**src/rtl/hw_scan_ctrl.sv**
```systemverilog
// Bounded set-bit scanner: walks a wide vector one word per cycle, streams set-bit indices (capped) and the total count.
// Define HWSCAN_MSB_FIRST_EN to scan from the highest word and highest bit downward.
module hw_scan_ctrl #(
  parameter int VEC_W   = 1024,
  parameter int WORD_W  = 32,
  parameter int MAX_LOC = 32
) (
  input  logic                       clk,
  input  logic                       rst,
  input  logic                       i_in_valid,
  output logic                       o_in_ready,
  input  logic [VEC_W-1:0]           i_in_data,
  output logic                       o_loc_valid,
  input  logic                       i_loc_ready,
  output logic [$clog2(VEC_W)-1:0]   o_loc_data,
  output logic [$clog2(MAX_LOC)-1:0] o_loc_ord,
  output logic                       o_done_valid,
  input  logic                       i_done_ready,
  output logic [$clog2(VEC_W):0]     o_done_count,
  output logic                       o_done_trunc
);

  localparam int NWORDS = VEC_W / WORD_W;
  localparam int IDX_W  = $clog2(NWORDS);
  localparam int BIT_W  = $clog2(WORD_W);
  localparam int LOC_W  = $clog2(VEC_W);
  localparam int ORD_W  = $clog2(MAX_LOC);
  localparam int NUM_W  = ORD_W + 1;
  localparam int CNT_W  = LOC_W + 1;
  localparam logic [NUM_W-1:0] CAP = NUM_W'(MAX_LOC);

`ifdef HWSCAN_MSB_FIRST_EN
  localparam logic [IDX_W-1:0] FIRST_IDX = IDX_W'(NWORDS - 1);
  localparam logic [IDX_W-1:0] LAST_IDX  = '0;
`else
  localparam logic [IDX_W-1:0] FIRST_IDX = '0;
  localparam logic [IDX_W-1:0] LAST_IDX  = IDX_W'(NWORDS - 1);
`endif

  typedef enum logic [1:0] {IDLE, SCAN, DONE} state_t;

  state_t             r_state, w_nextState;
  logic [VEC_W-1:0]   r_vec;
  logic [WORD_W-1:0]  r_curWord, w_nxtWord;
  logic [IDX_W-1:0]   r_wordIdx, w_nxtIdx;
  logic [NUM_W-1:0]   r_locNum, w_nxtLocNum;
  logic [CNT_W-1:0]   r_count, w_nxtCount;
  logic               r_locValid;
  logic [LOC_W-1:0]   r_locData;
  logic [ORD_W-1:0]   r_locOrd;
  logic [BIT_W-1:0]   w_nxtBit;
  logic               w_emit;

  function automatic logic [CNT_W-1:0] popcnt(input logic [WORD_W-1:0] w);
    logic [CNT_W-1:0] s;
    s = '0;
    for (int b = 0; b < WORD_W; b++) s = s + {{(CNT_W-1){1'b0}}, w[b]};
    return s;
  endfunction

  always_comb begin
    w_nextState = r_state;
    w_nxtWord   = r_curWord;
    w_nxtIdx    = r_wordIdx;
    w_nxtLocNum = r_locNum;
    w_nxtCount  = r_count;
    w_emit      = (r_curWord != '0) && (r_locNum < CAP);
    case (r_state)
      IDLE: begin
        if (i_in_valid) begin
          w_nextState = SCAN;
          w_nxtIdx    = FIRST_IDX;
          w_nxtWord   = i_in_data[int'(FIRST_IDX)*WORD_W +: WORD_W];
          w_nxtLocNum = '0;
          w_nxtCount  = popcnt(w_nxtWord);
        end
      end
      SCAN: begin
        // r_locData's low bits always name the bit currently on offer, so clear exactly that one
        if (w_emit) begin
          if (i_loc_ready) begin
            w_nxtWord   = r_curWord & ~(WORD_W'(1) << r_locData[BIT_W-1:0]);
            w_nxtLocNum = r_locNum + 1'b1;
          end
        end else if (r_wordIdx == LAST_IDX) begin
          w_nextState = DONE;
        end else begin
`ifdef HWSCAN_MSB_FIRST_EN
          w_nxtIdx = r_wordIdx - 1'b1;
`else
          w_nxtIdx = r_wordIdx + 1'b1;
`endif
          w_nxtWord  = r_vec[int'(w_nxtIdx)*WORD_W +: WORD_W];
          w_nxtCount = r_count + popcnt(w_nxtWord);
        end
      end
      DONE: begin
        if (i_done_ready) w_nextState = IDLE;
      end
      default: w_nextState = IDLE;
    endcase
  end

  // Bit selector runs on the next word so the location outputs can be registered
  always_comb begin
    w_nxtBit = '0;
`ifdef HWSCAN_MSB_FIRST_EN
    for (int b = 0; b < WORD_W; b++) if (w_nxtWord[b]) w_nxtBit = BIT_W'(b);
`else
    for (int b = WORD_W - 1; b >= 0; b--) if (w_nxtWord[b]) w_nxtBit = BIT_W'(b);
`endif
  end

  always_ff @(posedge clk or posedge rst) begin
    if (rst) begin
      r_state    <= IDLE;
      r_vec      <= '0;
      r_curWord  <= '0;
      r_wordIdx  <= '0;
      r_locNum   <= '0;
      r_count    <= '0;
      r_locValid <= 1'b0;
      r_locData  <= '0;
      r_locOrd   <= '0;
    end else begin
      r_state <= w_nextState;
      if (r_state == IDLE && i_in_valid) r_vec <= i_in_data;
      r_curWord  <= w_nxtWord;
      r_wordIdx  <= w_nxtIdx;
      r_locNum   <= w_nxtLocNum;
      r_count    <= w_nxtCount;
      r_locValid <= (w_nextState == SCAN) && (w_nxtWord != '0) && (w_nxtLocNum < CAP);
      r_locData  <= {w_nxtIdx, w_nxtBit};
      r_locOrd   <= w_nxtLocNum[ORD_W-1:0];
    end
  end

  assign o_in_ready   = (r_state == IDLE);
  assign o_loc_valid  = r_locValid;
  assign o_loc_data   = r_locData;
  assign o_loc_ord    = r_locOrd;
  assign o_done_valid = (r_state == DONE);
  assign o_done_count = (r_state == DONE) ? r_count : '0;
  assign o_done_trunc = (r_state == DONE) && (r_count > CNT_W'(MAX_LOC));

endmodule

```
**config.mk**
```make
export PLATFORM = asap7
export DESIGN_NAME = hw_scan_ctrl
export DESIGN_NICKNAME = d
export VERILOG_FILES = /design/src/rtl/hw_scan_ctrl.sv
export SDC_FILE = /design/constraint.sdc
export NUM_CORES = 2
export LEC_CHECK = 0
export BUFFER_PORTS_ARGS = -buffer_cell BUFx2_ASAP7_75t_R
export CAP_MARGIN = 20
export CORE_AREA = 1 1 39.1 39.3
export CORNER = TC
export CTS_CLUSTER_SIZE = 30
export DETAILED_ROUTE_END_ITERATION = 8
export DIE_AREA = 0 0 40.1 40.3
export MAX_ROUTING_LAYER = M5
export PLACE_DENSITY = 0.83
export RECOVER_POWER = 100
export SETUP_SLACK_MARGIN = 15.0
export SYNTH_ARGS = -nofsm -noshare
export SYNTH_HDL_FRONTEND = slang
export SYNTH_SLANG_ARGS = --single-unit
export TNS_END_PERCENT = 5
```
**constraint.sdc**
```tcl
# times in ps, capacitances in fF
create_clock -name clk -period 4310 [get_ports clk]
set_input_delay 862 -clock clk [delete_from_list [all_inputs] [get_ports clk]]
set_output_delay 862 -clock clk [all_outputs]
set_load 5 [all_outputs]
```
After elaboration in Yosys (flattened, before gate mapping)
Cells that the tools add are included.
- logic and storage cells: 153
- output and inout port bits: 30
- register bits after elaboration: 1096
- input port bits: 1029
- reduce and logical (&&, ||, !) cells: 10
- muxes and demuxes: 55
- $add $sub $neg: 65
- shift-type cells: 2
- eq/ne operators: 7
- bitwise logic cells: 2
- $lt $le $gt $ge: 3
- operators by type and width (cell ; count):
    $shiftx A1024 B11 Y32 ; 1
    $add A11 B1 Y11 ; 42
    $mux W5 ; 35
    $mux W32 ; 4
    $pmux W32 S2 ; 1
    $reduce_bool A32 Y1 ; 2
    $mux W11 ; 4
    $and A32 B32 Y32 ; 1
    $not A32 Y32 ; 1
    $shl A1 B5 Y32 const A ; 1
    $add A10 B1 Y11 ; 2
    $pmux W11 S2 ; 1
    $add A9 B1 Y10 ; 2
    $add A8 B1 Y9 ; 2
    $mux W6 ; 3
    $add A7 B1 Y8 ; 2
    $add A6 B1 Y7 ; 2
    $add A5 B1 Y6 ; 2
    $lt A6 B6 Y1 const B ; 2
    $pmux W6 S2 ; 1
    $add A11 B11 Y11 ; 1
    $gt A11 B6 Y1 const B ; 1
    $add A4 B1 Y5 ; 2
    $pmux W5 S2 ; 1
    other kinds (15) ; 28

Longest topological paths before layout
- word-level depth: 38
- gate-level depth with buffers: 36
- mapped depth without buffers: 31

Least setup slack after synthesis
No wires, ideal clock.
- kind: input to register
- from: input i_in_data[7]
- to: register r_count[3]
- data arrival time: 1518.6 ps
- library setup time: 26.6 ps
- path slack: 2764.8 ps
- required time: 4283.4 ps
- stages on the path: 21
- buffers on the path: 0
- cell sequence: INVx1 FAx1 INVx1 FAx1 INVx1 FAx1 INVx1 FAx1 INVx1 FAx1 INVx1 FAx1 AND2x2 FAx1 INVx1 FAx1 INVx1 FAx1 AO21x1 OA211x2 AOI21x1
- word-level cells in the longest chain between the ends: 27
- RTL lines (element ; line ; source):
    start, declared ; 12 ; input logic [VEC_W-1:0] i_in_data,
    $add A7 B1 Y8 ; 57 ; for (int b = 0; b < WORD_W; b++) s = s + {{(CNT_W-1){1'b0}}, w[b]};
    $add A8 B1 Y9 ; 57 ;
    $add A9 B1 Y10 ; 57 ;
    $add A10 B1 Y11 ; 57 ;
    $add A11 B1 Y11 (21 in a row) ; 57 ;
    $mux W11 ; 70 ; if (i_in_valid) begin
    $pmux W11 S2 ; 68 ; case (r_state)
    end signal, assigned ; 131 ; r_count <= w_nxtCount;
    end, declared ; 47 ; logic [CNT_W-1:0] r_count, w_nxtCount;
Every way passes these cells. The select of a mux whose other input is x is not followed.
A chain may end at the register's enable or synchronous reset.

Worst setup path in the final report
- from: input i_in_valid
- to: register r_vec[256]
- word-level cells in the longest chain between the ends: 1
- RTL lines (element ; line ; source):
    start, declared ; 10 ; input logic i_in_valid,
    $logic_and A1 B1 Y1 ; 127 ; if (r_state == IDLE && i_in_valid) r_vec <= i_in_data;
    end signal, assigned ; 127 ;
    end, declared ; 43 ; logic [VEC_W-1:0] r_vec;
Every way passes these cells.

==> impl_results.md <==
* Run status: complete, but fails checks
* Failing checks: max-capacitance violations, max-slew violations
* Sequential Area at 412 um2
* CP peak stage delay at 300 ps
* Routed vias/inst at around 8.4
* Number of global-route vias before repair at 55600
* Placed wire-length estimate at 20500 um
* Fraction of layout cells with a size suffix above 1 at 40.5%
* Commonest non-fill, non-tap cell in the layout: BUFx2
* Overall global routing resource usage at 25.4%
* Reg-to-Reg End: r_count[10]
* Vias post-DR at 64300
* # setup viols final at 0
* Hold Buf Count CTS at 0
* Area growth syn-to-layout at 15.7%
* Crit end category: register
* Hold Crit Class: reg2reg
* Async SR Flop Fraction at between 90% and 100%
* Nets at 8336
* Inserted Diodes at 0
* Xor and xnor area share after synthesis at 0.559%
* Slew @ Worst Pin at between 800 and 900 ps
* Crit-path cells: BUFx2 -> INVx1 -> OR3x1 -> BUFx2 -> BUFx2 -> BUFx2 -> BUFx2 -> OA21x2
* Post-synthesis simple-gate area fraction at between 15 and 20%
* Core Box Area at 1450 um2
* Clk sinks at 1086
* Compound-Gate Fraction of Synth Area at around 25%
* Crit path required time at 4396 ps
* Yosys warnings at 1
* Largest net degree at the start of global routing at 167
* Postcts setup bufs at 0
* Dominant synthesized flop cell: DFFASRHQNx1
* CTS tree: done
* R2R Setup Slk at 2449 ps
* Total die area at ~1600 um2
* Area of the multi-input gates at 374 um2
* Rel. slew slack at -154%
* I/O pin count at roughly 1100
* Resize count post-CTS at 0
* Period utilization at 54.6%
* Hold Violations, Final at 0
* Reg-to-reg startpoint: o_loc_data[6]
* Fmax achieved at 0.425 GHz
* Post-synth cell types at between 40 and 50
* Post-synthesis adder-cell area fraction at ~1.4%
* Final min period at 2355 ps
* Clk_skew at between 15 and 20 ps
* Synth Register Bits at 1086
* Row count at roughly 140
* Reg2reg path depth at 32
* CP Capture Point: r_vec[256]
* Total Wirelength at 27300 um
* Setup TNS at 0 ps
* Reg clk slew, reported paths at 19 ps
* Commonest non-fill, non-tap cells in the layout: 1103 x BUFx2, 1086 x DFFASRHQNx1, 1086 x TIEHIx1
* Startpoint class of the critical path: input pin
* Most numerous cell on the critical path: BUFx2
* Worst-path maximum fanout at 150
* WS Path Type: in2reg
* WL/cell at 3.56 um
* Mapped Avg Cell Area at 0.153 um2
* H-Tree Level Count at 2
* Number of port buffers at 1058
* Cell Area, Synth at roughly 830 um2
* Largest family of logic cells by synthesized area: compound AO/OA/AOI/OAI gates
* CP max stage cell: BUFx2
* Mapped Cells at between 5000 and 6000
* Clk root buf: BUFx8
* # fillers at 7368
* Max-slew violations at 2784
* ANT nets after route at 0
* Num CTS Buffers at 59
* Die Y at 40.3 um
* Post-synthesis sequential area ratio at around half
* Post-route DRC at 0
* Worst Setup SP: i_in_valid
* First-pass detailed-route iteration total at 7
* Final global-route overflow total at 0
* Bufs on Longest Clock Path at 3
* Die W at about 40 um
* First-iteration detailed-routing DRC count at 2220
* Maxcap violations at 18
* Crit path arrival time at 2441 ps
* Final GP Congestion at 0.720
* RSZ-0062 raised after global routing: false
* Skew-Pair Late Insertion Delay at 122 ps
* Initial Utilization at between 50% and 60%
* Global-route wire length before repair at 37600 um
## layer usage
layer | part of all wire [%] | track usage [%] | routed length (um)
M2 | 28 | 43.8 | 7750
M3 | 44 | 35.0 | 11900
M4 | 20 | 10.7 | 5540
M5 | 7.6 | 8.46 | 2070
M6 | 0 | - | 0
M7 | 0 | - | 0
## worst max-delay path: cells and delay by family
| kind | cells | cell delay [ps] |
|---|---|---|
| and+or+nand+nor | 1 | 291 |
| AOI/OAI and AO/OA | 1 | 86 |
| buffers and inverters | 6 | 913 |
## cell families after synthesis
kind of cell             after synthesis
AO/OA/AOI/OAI                       1860
AND/OR/NAND/NOR                     1646
buffers and inverters                768
XOR/XNOR                              29
adder cells (fa/ha/maj)               60
flip-flops                          1086
other                                  1
## sequential cells by signal, summed over array words and instances (netlist names)
register,count
r_vec,1024
r_locNum,2
r_state,2
r_curWord,32
o_loc_valid,1
o_loc_ord,4
o_loc_data,10
r_count,11
## Yosys cell counts, types with 5 or more instances
| cell type | n | area share (%) |
|---|---|---|
| AND2x2 | 143 | 1.5 |
| AND3x1 | 43 | 0.45 |
| AND4x1 | 34 | 0.42 |
| AND5x1 | 11 | 0.15 |
| AO21x1 | 185 | 1.9 |
| AO221x1 | 37 | 0.65 |
| AO222x2 | 7 | 0.15 |
| AO32x1 | 29 | 0.41 |
| AOI211x1 | 23 | 0.48 |
| AOI21x1 | 41 | 0.57 |
| AOI221x1 | 11 | 0.27 |
| AOI22x1 | 6 | 0.10 |
| BUFx2 | 386 | 3.4 |
| BUFx3 | 59 | 0.62 |
| BUFx4f | 6 | 0.084 |
| BUFx6f | 8 | 0.14 |
| DFFASRHQNx1 | 1086 | 49 |
| FAx1 | 51 | 1.2 |
| INVx1 | 304 | 1.6 |
| MAJx2 | 9 | 0.14 |
| NAND2x1 | 986 | 10 |
| NOR2x1 | 54 | 0.57 |
| NOR3x1 | 5 | 0.096 |
| OA211x2 | 148 | 2.1 |
| OA21x2 | 1060 | 13 |
| OA222x2 | 88 | 1.8 |
| OA22x2 | 70 | 1.2 |
| OAI21x1 | 24 | 0.34 |
| OAI22x1 | 120 | 2.1 |
| OR2x2 | 157 | 1.6 |
| OR3x1 | 191 | 2.0 |
| OR4x1 | 8 | 0.098 |
| XNOR2x2 | 19 | 0.37 |
| XOR2x2 | 9 | 0.17 |
## through the flow
stage                     setup slack [ps]  cell area, um2  util (%)  hold WS [ps]  instances
after floorplan                        395             882         -          55.0       6535
after global placement                2697             941      64.9          57.5       7544
after detailed placement              2683             941      64.9          58.4       7544
after CTS                             2798             966      66.7          57.8       7653
after global routing                  1970             965      66.6          59.3       7657
final                                 1955             965      66.6          57.9       7657
## layout make-up
| cell class | count | share of cell area, % |
|---|---|---|
| Clock buffer | 83 | 2.26 |
| Clock inverter | 26 | 0.332 |
| Inverter | 309 | 1.41 |
| Multi-Input combinational cell | 3595 | 38.7 |
| Sequential cell | 1086 | 42.7 |
| Tap cell | 353 | 1.07 |
| Tie cell | 1086 | 4.92 |
| Timing Repair Buffer | 1119 | 8.62 |
## worst min path at each step
stage                           from          to  cells after the start
after floorplan           r_vec[525]  r_vec[525]                      1
after global placement    r_vec[791]  r_vec[791]                      1
after detailed placement  r_vec[655]  r_vec[655]                      1
after CTS                 r_vec[655]  r_vec[655]                      1
after global routing      r_vec[655]  r_vec[655]                      1
final                     r_vec[789]  r_vec[789]                      1
Power is not shown: default switching activity piles up to over one toggle a cycle in this logic, so the estimate is an artifact.
